## config.mk

```make
export PLATFORM = ihp-sg13g2
export DESIGN_NAME = temperature_abnormality_monitor
export DESIGN_NICKNAME = d
export VERILOG_FILES = /design/src/rtl/temperature_abnormality_monitor.sv
export SDC_FILE = /design/constraint.sdc
export NUM_CORES = 1
export LEC_CHECK = 0
export ABC_CLOCK_PERIOD_IN_PS = 1500
export BUFFER_PORTS_ARGS = -buffer_cell sg13g2_buf_2
export CORE_UTILIZATION = 45
export CTS_CLUSTER_SIZE = 5
export DETAILED_ROUTE_END_ITERATION = 12
export PLACE_DENSITY = 0.71
export SETUP_SLACK_MARGIN = 0.5
export SYNTH_ARGS = -nofsm -noshare
export SYNTH_HDL_FRONTEND = slang
export SYNTH_SLANG_ARGS = --single-unit
```

## constraint.sdc

```tcl
create_clock -name clk -period 1.5 [get_ports clk]
set_clock_uncertainty 0.2 [all_clocks]
set_input_delay 0.075 -clock clk [delete_from_list [all_inputs] [get_ports clk]]
set_output_delay 0.075 -clock clk [all_outputs]
set_load 0.02 [all_outputs]
```

## src/rtl/temperature_abnormality_monitor.sv

```systemverilog
// Two-stage abs/popcount pipeline with valid/ready backpressure and a sticky persistence alarm.
// Optional peak-hold output peakAbs is enabled by defining TAD_PEAK_HOLD_EN.
module temperature_abnormality_monitor #(
   parameter int DATA_W  = 8,
   parameter int CNT_W   = 4,
   parameter int THRESH  = 4,
   parameter int PERSIST = 3
) (
   input  logic              clk,
   input  logic              rstN,
   input  logic              sampleValid,
   input  logic [DATA_W-1:0] sample,
   output logic              sampleReady,
   output logic              indexValid,
   input  logic              indexReady,
   output logic [DATA_W-1:0] absValue,
   output logic [CNT_W-1:0]  glycemicIndex,
   output logic              alarm,
   input  logic              alarmClear
`ifdef TAD_PEAK_HOLD_EN
   ,
   output logic [DATA_W-1:0] peakAbs
`endif
);

   typedef enum logic [1:0] {IDLE, COUNT, ALARM} state_t;

   state_t            state;
   logic [7:0]        run;
   logic              readyEn;
   logic              s1Valid;
   logic [DATA_W-1:0] s1Abs;
   logic [DATA_W-1:0] sampleAbs;
   logic              stall2;
   logic              accept;
   logic              deliver;
   logic              qualify;

   function automatic logic [CNT_W-1:0] popCount(input logic [DATA_W-1:0] v);
      logic [CNT_W-1:0] c;
      c = '0;
      for (int i = 0; i < DATA_W; i++) c = c + CNT_W'(v[i]);
      return c;
   endfunction

   // Two's-complement negate; the most-negative code maps onto itself as unsigned 2^(DATA_W-1).
   assign sampleAbs   = sample[DATA_W-1] ? (~sample + 1'b1) : sample;
   assign stall2      = indexValid & ~indexReady;
   // readyEn keeps sampleReady low while reset is held and for the first edge after release.
   assign sampleReady = readyEn & (~s1Valid | ~stall2);
   assign accept      = sampleValid & sampleReady;
   assign deliver     = indexValid & indexReady;
   assign qualify     = 32'(glycemicIndex) >= THRESH;

   always_ff @(posedge clk or negedge rstN) begin
      if (!rstN) begin
         readyEn       <= 1'b0;
         s1Valid       <= 1'b0;
         s1Abs         <= '0;
         indexValid    <= 1'b0;
         absValue      <= '0;
         glycemicIndex <= '0;
      end else begin
         readyEn <= 1'b1;
         if (accept) begin
            s1Valid <= 1'b1;
            s1Abs   <= sampleAbs;
         end else if (!stall2) begin
            s1Valid <= 1'b0;
         end
         if (!stall2) begin
            indexValid    <= s1Valid;
            absValue      <= s1Abs;
            glycemicIndex <= popCount(s1Abs);
         end
      end
   end

   // Persistence FSM: only delivers advance it; a clear always wins.
   always_ff @(posedge clk or negedge rstN) begin
      if (!rstN) begin
         state <= IDLE;
         run   <= '0;
         alarm <= 1'b0;
      end else if (alarmClear) begin
         state <= IDLE;
         run   <= '0;
         alarm <= 1'b0;
      end else if (deliver) begin
         case (state)
            IDLE: begin
               if (qualify) begin
                  run <= 8'd1;
                  if (PERSIST == 1) begin
                     state <= ALARM;
                     alarm <= 1'b1;
                  end else begin
                     state <= COUNT;
                  end
               end
            end
            COUNT: begin
               if (qualify) begin
                  run <= run + 8'd1;
                  if (run == 8'(PERSIST - 1)) begin
                     state <= ALARM;
                     alarm <= 1'b1;
                  end
               end else begin
                  state <= IDLE;
                  run   <= '0;
               end
            end
            ALARM: ;
            default: begin
               state <= IDLE;
               run   <= '0;
               alarm <= 1'b0;
            end
         endcase
      end
   end

`ifdef TAD_PEAK_HOLD_EN
   always_ff @(posedge clk or negedge rstN) begin
      if (!rstN)                              peakAbs <= '0;
      else if (alarmClear)                    peakAbs <= '0;
      else if (deliver && absValue > peakAbs) peakAbs <= absValue;
   end
`endif

endmodule

```

==> impl_results.md, run 1 <==
* Synth warnings at 1
* # diodes at 0
* Final ANT Viol Nets at 0
* Mapped Cells at 209
* Initial antenna violation count at 0
* Largest net degree at the start of global routing at 9
* Register area share after synthesis at 0.501
* Post-Syn Area at 3320 sq um
* Post-layout min period at 1.46 ns
* CP required at 1.41 ns
* Violated checks: hold timing
* R2R Path Start: s1Abs[6]
* GR Layer Usage Metal3 at 0.0889
* Drt initial violations at 122
* Root Driver: buf_4
* Nets at 332
* Clock-pin transition on the worst setup and hold timing paths at 0.04 ns
* Clock Sinks at 34
* Fmax at 0.683 GHz
* GRT overflow at 0
* Largest cells by area after synthesis: dfrbpq_1, o21ai_1, nand2_1
* Fin crit share at 0.976
* GR Layer Usage Metal2 at 0.182
* H-tree depth at 3
* Final worst slack at 0.0365 ns
* Syn_nets at 222
* Highest net fanout along the worst path at 6
* Synth top area share at 0.501
* First-pass GRT wire length at 10400 um
* # placed instances at 245
* Sum of negative setup slack at 0 ns
* Vias in the first global route at 1682
* Die Y at 121 um
* Slew @ Worst Pin at 0.214 ns
* Arrival @ worst endpoint at 1.37 ns
* Power Density at 560 nW/um^2
* Pre-CTS setup slack at 0.0000850 ns
* Routability cong. at 0.488
* Drt wl/cell at 20.3 um
* End of the worst register-to-register path: glycemicIndex[1]
* Total power at 2.63 mW
* Metal4 Resource Use GR at 0
* Initial Util at 0.468
* Dominant cell type by area after synthesis: dfrbpq_1
* Maximum vdd ir drop at 6860 uV
* Crit path capture type: flop
* Max-fanout violation count at 0
* Relative slew slack at 0.914
* Endpoints failing hold at 2
* Clock Latency Late Sink at 0.22 ns
* IO buf count at 27
* P_leak at 184 nW
* FP Rows at 22
* Top Usage Layer GRT: Metal2
* Worst Hold Path Cells at 6
* Yosys cell types at 27
* Synth Register Bits at 34
* Endpoints failing setup at 0
* Die ar. at 14600 sq um
* WL final at 6590 um
* Io pins at 28
* Tapcells at 0
* Die extent in x at 121 um
* HPWL after DPL at 4080 um
* Setup Crit Path Kind: flop to flop
* Non-Filler Instances at 324
* DRT Pass-1 Iters at 4
* Worst min-delay path class: primary input to flop
* Fin. max-slew vios at 0
* Share of cells above drive strength 1 at 0.324
* Avg Inst Size Synth at 15.9 sq um
* R2r setup slk at 0.04 ns
* Max-cap violations at 0
* Core Region at 7110 sq um
* Final hold slack at -0.00457 ns
* Worst Hold End: run[7]
* Hold_sp: alarmClear
* DRC viols at 0
* CTS Buf Count at 9
* RSZ-0062 raised after global routing: true
* GRT Total Usage at 0.0648
* Vias after detailed routing at 1774
* Critical Path Source Type: flop
* Max Root-Sink Buffers at 2
* Vias per Instance at 5.48
* R2R cell count at 8
* Layout area overhead at 41.6%
* Status: finished, violations left
* CTS tree: built
==> stage by stage <==
stage | util | instance area, sq um
3_5_place_dp | 0.519 | 3690
4_1_cts | 0.612 | 4350
5_1_grt | 0.662 | 4700
6_report | 0.662 | 4700
2_1_floorplan | - | 3460
3_3_place_gp | 0.519 | 3690
==> worst max path at each step <==
stage / start / end / slack, ns / cells past startpoint
3_3_place_gp: s1Abs[6] / glycemicIndex[2] / 0.05 / 8
2_1_floorplan: s1Abs[6] / glycemicIndex[1] / 0.05 / 7
5_1_grt: s1Abs[6] / glycemicIndex[1] / -0.06 / 8
6_report: s1Abs[6] / glycemicIndex[1] / 0.04 / 8
4_1_cts: s1Abs[5] / glycemicIndex[1] / 0.07 / 8
3_5_place_dp: s1Abs[6] / glycemicIndex[2] / 0.00009 / 8
==> state kept, by name, indices dropped and copies added, names as in the netlist <==
| name | cells |
|---|---|
| alarm | 1 |
| s1Valid | 1 |
| indexValid | 1 |
| s1Abs | 8 |
| glycemicIndex | 4 |
| run | 8 |
| readyEn | 1 |
| state | 2 |
| absValue | 8 |
==> metal layers <==
layer   vias to the layer above  wire, um
Metal1                      968         -
Metal2                      775      3920
Metal3                       31      2520
Metal4                        0       144
Metal5                        -         0
==> cell type report <==
| class | instances | area (sq um) |
|---|---|---|
| Clock buffer | 10 | 138 |
| Clock inverter | 6 | 32.7 |
| Fill cell | 358 | 2400 |
| Inverter | 11 | 70.8 |
| Multi-Input combinational cell | 156 | 1670 |
| Sequential cell | 34 | 1690 |
| Tie cell | 1 | 7.26 |
| Timing Repair Buffer | 106 | 1090 |
==> kinds of logic (layout without fill, tap and decap cells) <==
group | Yosys count | after routing | synth area share
AO/OA/AOI/OAI | 47 | 47 | 0.129
buffers and inverters | 18 | 133 | 0.0377
other | 1 | 1 | 0.00218
AND/OR/NAND/NOR | 88 | 88 | 0.230
multiplexers | 7 | 7 | 0.0388
flip-flops | 34 | 34 | 0.501
XOR/XNOR | 14 | 14 | 0.0612
==> where the power goes <==
group / switching, mW / total (mW) / internal [mW]
clock: 0.231 / 0.470 / 0.239
combinational: 0.345 / 0.705 / 0.359
sequential: 0.0629 / 1.46 / 1.40
total: 0.639 / 2.63 / 1.99
==> cells in the final DEF, fill, tap and decap left out, types with 4 or more instances in the layout <==
cell / n
dlygate4sd3_1: 9
buf_4: 10
nand3_1: 6
nor2_2: 4
buf_2: 32
nor2_1: 16
nand2_1: 16
buf_8: 10
nand2_2: 13
buf_1: 53
nor3_2: 4
dfrbpq_1: 21
a21oi_1: 9
nand2b_1: 4
o21ai_1: 33
nor2b_1: 4
inv_1: 13
a21oi_2: 4
xnor2_1: 11
dfrbpq_2: 13
mux2_1: 6
==> worst max-delay path, stage by stage (launching register included) <==
cell and delay, ns:
dfrbpq_2 0.22, xnor2_1 0.11, xnor2_1 0.12, xnor2_1 0.16, buf_1 0.12, mux2_1 0.18
o21ai_1 0.05, xor2_1 0.13, a21oi_1 0.07
==> Yosys cell counts <==
library cell	instances
or2_1	1
nand4_1	2
nand3_1	6
tiehi	1
buf_4	2
and2_1	3
nand2b_1	5
buf_1	5
and3_1	1
dfrbpq_1	34
nor3_2	1
mux2_1	6
mux2_2	1
xor2_1	3
nor4_1	3
o21ai_1	33
xnor2_1	11
and4_1	3
nor2b_1	7
a21oi_1	13
nor3_1	5
a22oi_1	1
inv_1	11
nor4_2	1
or4_1	1
nor2_1	20
nand2_1	29
==> timing repair <==
action,4_1_cts,5_1_grt
endpoints found under the setup margin,31,32
hold buffers,12,0
gates cloned,0,0
gates resized for setup,23,41
setup buffers,26,25
endpoints found under the hold margin,19,0
pin swaps,19,18
No activity file was read; power rests on OpenSTA's default activity.
==> run 2: changes to the inputs <==
Settings changed: ABC_AREA set to 1.
==> run 2 against run 1 <==
  * The run ends with hold timing, setup timing unresolved
  * Flip-flop and latch count stayed put
  * Register-to-register slack worse by 0.07 ns
  * Wire length is 0.20% lower
  * Non-clock buffer count is 5 lower
  * Critical path type unchanged
  * Critical endpoint is now glycemicIndex[2]
==> impl_results.md, run 2 <==
* Final worst slack at -0.0374 ns
* Routability cong. at 0.476
* Tapcells at 0
* Maximum vdd ir drop at 3880 uV
* Fin crit share at 1.02
* Largest net degree at the start of global routing at 9
* Worst Hold Path Cells at 4
* R2R cell count at 17
* Drt wl/cell at 20.3 um
* Crit-path leading delay family: simple AND/OR/NAND/NOR gates
* Crit path capture type: flop
* DRT Pass-1 Iters at 4
* Hold-fix buffers at CTS at 12
* Most frequent cells in the layout: buf_1, buf_2, inv_1
* Fin. max-slew vios at 0
* Max-fanout violation count at 0
* Int Power at 2.13 mW
* Max-cap violations at 0
* Net switching power at 801 uW
* Vias per Instance at 5.42
* Die Y at 119 um
* Share of cells above drive strength 1 at 0.423
* Initial antenna violation count at 0
* GRT Total Usage at 0.0675
* FP Rows at 21
* IO buf count at 27
* Post-Syn Area at 3140 sq um
* CTS Buf Count at 9
* Max Root-Sink Buffers at 2
* Initial Util at 0.477
* Io pins at 28
* WL final at 6570 um
* RSZ-0062 raised after global routing: true
* Syn_nets at 222
* Root Driver: buf_4
* Status: finished, violations left
* Most common cell in the netlist: nand2_1
* Power Density at 620 nW/um^2
* # fillers at 287
* Critical Path Source Type: flop
* Vias in the first global route at 1703
* Setup Crit Path Kind: flop to flop
* P_leak at 159 nW
* H-tree depth at 3
* Die extent in x at 119 um
* Layout area overhead at 50.5%
* Core Region at 6590 sq um
* Arrival @ worst endpoint at 1.45 ns
* DRC viols at 0
* HPWL after DPL at 3920 um
* Clock power frac at 0.160
* Register area share after synthesis at 0.530
* Relative slew slack at 0.906
* WP buf/inv at 7
* Worst min-delay path class: primary input to flop
* Switch share at 0.273
* Violated checks: hold timing, setup timing
* Combinational share of power at 0.310
* Most used DFF post-synth: dfrbpq_1
* Final ANT Viol Nets at 0
* CTS tree: built
* Synth top area share at 0.530
* CP required at 1.41 ns
* Sequential share of power at 0.530
* Fmax at 0.650 GHz
* Clock-pin transition on the worst setup and hold timing paths at 0.04 ns
* Endpoints failing setup at 3
* Endpoints failing hold at 3
* Highest net fanout along the worst path at 3
* Slew @ Worst Pin at 0.236 ns
* Pre-CTS setup slack at -0.00947 ns
* Largest cells by area after synthesis: dfrbpq_1, nand2_1, o21ai_1
* Die ar. at 14100 sq um
* Yosys cell types at 31
* Avg Inst Size Synth at 15.0 sq um
* Drt initial violations at 106
* Most common cell after layout, fill and taps aside: buf_1
* Regs by FF count: absValue: 8 flops, run: 8 flops, s1Abs: 8 flops
* CP max stage cell: dfrbpq_2
* Synth Register Bits at 34
* Worst path depth at 17
* GRT overflow at 0
* First-pass GRT wire length at 10500 um
* Final hold slack at -0.0734 ns
* Post-layout min period at 1.54 ns
* Mapped Cells at 209
* # diodes at 0
* Dominant cell type by area after synthesis: dfrbpq_1
* Clock Sinks at 34
* Total power at 2.93 mW
* Crit path cell chain: inv_2 > nand2_2 > nand3_1 > buf_1 > buf_1 > buf_1 > buf_1 > nand2_1 > inv_1 > nand2_1 > inv_2 > nor2_2 > xnor2_1 > nand2_2 > nand2b_2 > nand2_2 > nand2_2
* Vias after detailed routing at 1756
* Nets at 332
* Largest stage delay, worst path at 0.20 ns
* Post-synth top cells: nand2_1, dfrbpq_1, inv_1, o21ai_1, a21oi_1
* Clock Latency Late Sink at 0.22 ns
* Synth warnings at 1
-- run 2: cell count changes in the layout (fill, tap and decap cells not counted), moves of 6 or more --
| cell | before | now |
|---|---|---|
| nand2_2 | 13 | 22 |
| nor2_1 | 16 | 5 |
| inv_1 | 13 | 25 |
| a21oi_2 | 4 | 15 |
| xnor2_1 | 11 | 3 |
| o21ai_1 | 33 | 22 |
| inv_2 | 3 | 10 |
| buf_1 | 53 | 47 |
| nor2_2 | 4 | 14 |
-- run 2: timing repair --
action / 4_1_cts / 5_1_grt
setup endpoints to repair: 29 / 30
gates resized for setup: 39 / 38
setup buffers: 39 / 14
endpoints found under the hold margin: 18 / 4
pin swaps: 19 / 21
gates cloned: 0 / 0
-- run 2: metal layers --
layer   wire length (um)  global-route usage  part of all wire  up-vias
Metal5                 0                   0                 0        -
Metal4               338             0.00407             0.051        0
Metal3              2470              0.0895              0.38       59
Metal2              3760               0.190              0.57      773
Metal1                 -                   -                 -      924
-- run 2: power groups by stage --
stage                     clock, mW  combinational (mW)  sequential (mW)
after detailed placement          0               0.595             1.56
final                         0.469               0.908             1.55
after floorplan                   0               0.374             1.59
after global routing          0.531               0.995             1.57
after CTS                     0.482               0.795             1.55
after global placement            0               0.581             1.55
-- run 2: worst register-to-register path: stages (launching register included) --
cell and delay [ns]:
dfrbpq_2 0.20, inv_2 0.04, nand2_2 0.04, nand3_1 0.10, buf_1 0.09, buf_1 0.06, buf_1 0.06, buf_1 0.06
nand2_1 0.03, inv_1 0.05, nand2_1 0.05, inv_2 0.04, nor2_2 0.06, xnor2_1 0.13, nand2_2 0.10, nand2b_2 0.04
nand2_2 0.05, nand2_2 0.03
-- run 2: final cells by class --
| cell class | count | area [sq um] | area share |
|---|---|---|---|
| tie cells | 1 | 7.26 | 0.00153 |
| inverters | 33 | 220 | 0.0464 |
| clock inverters | 6 | 32.7 | 0.00690 |
| flip-flops and latches | 34 | 1680 | 0.356 |
| clock buffers | 10 | 138 | 0.0292 |
| repair buffers | 101 | 1160 | 0.245 |
| multi-input cells | 139 | 1490 | 0.315 |
-- run 2: path summary, 6_finish.rpt --
check	endpoint	startpoint	slack (ns)
setup / recovery	glycemicIndex[2]	s1Abs[0]	-0.04
hold reg to reg	absValue[3]	absValue[3]	0.09
setup reg to reg	glycemicIndex[2]	s1Abs[0]	-0.04
hold / removal	state[0]	alarmClear	-0.07
min in group asynchronous	glycemicIndex[0]	rstN	0.24
max in group asynchronous	run[5]	rstN	0.56
-- run 2: cells by family (layout without fill, tap and decap cells) --
| family | count (synthesis) | after routing | synth area share |
|---|---|---|---|
| AO/OA/AOI/OAI | 44 | 44 | 0.130 |
| XOR/XNOR | 6 | 6 | 0.0277 |
| buffers and inverters | 35 | 150 | 0.0652 |
| flip-flops | 34 | 34 | 0.530 |
| multiplexers | 1 | 1 | 0.00577 |
| other | 1 | 1 | 0.00231 |
| AND/OR/NAND/NOR | 88 | 88 | 0.238 |
-- run 2: through the flow --
stage	instance area, sq um	util	instances	setup TNS (ns)
2_1_floorplan	3230	-	209	0
3_3_place_gp	3520	0.534	243	0
3_5_place_dp	3520	0.534	243	-0.0160
4_1_cts	4370	0.663	310	0
5_1_grt	4730	0.718	324	-0.635
6_report	4730	0.718	324	-0.0828
==> run 3: changes to the inputs <==
Settings changed: CORE_MARGIN set to 18.
==> run 3 against run 2 <==
  * Global-route usage increased by 0.11 points
  * Critical endpoint is now glycemicIndex[3]
  * First-iteration DRC count increased by 17%
  * The run still ends with hold timing, setup timing unresolved
  * Register-to-register slack got worse by 0.05 ns
  * Cell count increased by 4.9%
  * Wire length increased by 12%
  * Setup slack got worse by 0.048 ns
  * Clock power decreased by 1%
  * Utilization increased by 5.1 points
  * Sequential share of layout area decreased by 2.4 points
  * Sequential power about the same
==> impl_results.md, run 3 (synthesized netlist as in run 2, its figures left out) <==
* Endpoints failing hold at 2
* Crit path capture type: flop
* Routability cong. at 0.477
* Fmax at 0.631 GHz
* GRT Total Usage at 0.0686
* Hold-fix buffers at CTS at 12
* Clock Latency Late Sink at 0.23 ns
* Regs by FF count: absValue: 8 flops, run: 8 flops, s1Abs: 8 flops
* Vias in the first global route at 1712
* Die Y at 120 um
* P_leak at 145 nW
* Relative slew slack at 0.905
* Root Driver: buf_4
* Hold_sp: alarmClear
* First-pass GRT wire length at 10600 um
* Worst Hold Path Cells at 4
* Non-Filler Instances at 340
* Core Region at 6590 sq um
* CTS tree: built
* Clock power frac at 0.155
* CTS Buf Count at 9
* Metal3 Wirelength at 2520 um
* Worst Hold End: state[0]
* GRT overflow at 0
* Maximum vdd ir drop at 6560 uV
* Initial Util at 0.477
* Most frequent cells in the layout: buf_1, buf_2, inv_1, dfrbpq_1, nand2_1
* Die extent in x at 120 um
* R2R Path Start: s1Abs[0]
* Nets at 348
* Final ANT Viol Nets at 0
* Slew @ Worst Pin at 0.238 ns
* Die ar. at 14300 sq um
* RSZ-0062 raised after global routing: true
* Vias after detailed routing at 1829
* Fin. max-slew vios at 0
* IO buf count at 27
* Initial antenna violation count at 0
* End of the worst register-to-register path: glycemicIndex[3]
* Net switching power at 817 uW
* CP required at 1.40 ns
* Endpoints failing setup at 4
* Sequential share of power at 0.523
* HPWL after DPL at 3920 um
* Violated checks: hold timing, setup timing
* # diodes at 0
* Max-cap violations at 0
* Drt wl/cell at 21.6 um
* Share of cells above drive strength 1 at 0.438
* Final hold slack at -0.0566 ns
* # fillers at 279
* Int Power at 2.16 mW
* DRC viols at 0
* Status: finished, violations left
* Top sig layer: Metal4
* Tapcells at 0
* Clock Sinks at 34
* Switch share at 0.275
* Post-layout min period at 1.59 ns
* Combinational share of power at 0.322
* Setup Crit Path Kind: flop to flop
* Largest net degree at the start of global routing at 9
* WL final at 7340 um
* Metal2 Wirelength at 4500 um
* Worst min-delay path class: primary input to flop
* Max-fanout violation count at 0
* Max Root-Sink Buffers at 2
* Critical Path Source Type: flop
* Metal4 routed WL at 320 um
* H-tree depth at 3
* Clock-pin transition on the worst setup and hold timing paths at 0.04 ns
* Sum of negative setup slack at -0.280 ns
* Final worst slack at -0.0853 ns
* R2r setup slk at -0.09 ns
* # placed instances at 243
* Drt initial violations at 124
* Vias per Instance at 5.38
* Arrival @ worst endpoint at 1.49 ns
* Fin crit share at 1.06
* FP Rows at 21
* Highest net fanout along the worst path at 3
* Most common cell after layout, fill and taps aside: buf_1
* R2R cell count at 13
* Io pins at 28
* DRT Pass-1 Iters at 4
* Layout area overhead at 61.1%
* Power Density at 588 nW/um^2
run 3: per-layer routing:
metal   track usage  up-vias
Metal1            -      962
Metal2        0.202      799
Metal3       0.0861       68
Metal4      0.00134        0
Metal5            0        -
run 3: worst max path at each step:
stage,cells after the start,endpoint,from,slack [ns]
2_1_floorplan,16,glycemicIndex[2],s1Abs[1],0.11
3_3_place_gp,15,glycemicIndex[2],s1Abs[0],0.04
3_5_place_dp,14,glycemicIndex[2],s1Abs[0],-0.01
4_1_cts,14,glycemicIndex[2],s1Abs[0],-0.02
5_1_grt,14,glycemicIndex[0],s1Abs[0],-0.26
6_report,13,glycemicIndex[3],s1Abs[0],-0.09
run 3: layout make-up:
class                           instances  area [sq um]  share of cell area
Tie cell                                1          7.26             0.00143
Clock buffer                           10           138              0.0272
Timing Repair Buffer                  117          1510               0.298
Clock inverter                          6          32.7             0.00645
Inverter                               33           223              0.0441
Multi-Input combinational cell        139          1470               0.291
Sequential cell                        34          1680               0.332
run 3: through the flow:
step / hold slack (ns) / total power [mW] / cell area [sq um] / util / setup WS, ns
floorplan: -0.0280 / 1.97 / 3230 / - / 0.107
global placement: 0.0775 / 2.14 / 3520 / 0.534 / 0.0383
detailed placement: 0.0788 / 2.15 / 3520 / 0.534 / -0.0115
CTS: -0.0666 / 2.81 / 4610 / 0.700 / -0.0177
global route: -0.0718 / 3.12 / 5060 / 0.768 / -0.263
finish: -0.0566 / 2.98 / 5060 / 0.768 / -0.0853
run 3: what timing repair did:
action,CTS,global route
gates resized for setup,55,44
setup buffers,47,22
endpoints found under the setup margin,31,30
endpoints found under the hold margin,14,2
pin swaps,18,22
run 3: power groups by stage:
stage          Sequential, mW  Clock, mW  Combinational (mW)
6_report                 1.56      0.462               0.959
5_1_grt                  1.57      0.512                1.04
4_1_cts                  1.55      0.464               0.801
3_5_place_dp             1.56          0               0.591
3_3_place_gp             1.56          0               0.580
2_1_floorplan            1.59          0               0.374
run 3: worst max-delay path: stages, from the launching register on:
cell	delay [ns]
dfrbpq_2	0.20
inv_2	0.03
nand2_2	0.03
nand3_1	0.11
nand3_1	0.09
nand3_1	0.14
nand3_1	0.11
nand2_1	0.08
nand2_2	0.04
nand3_1	0.10
buf_1	0.10
nor3_2	0.10
nor2b_2	0.06
a21oi_1	0.07
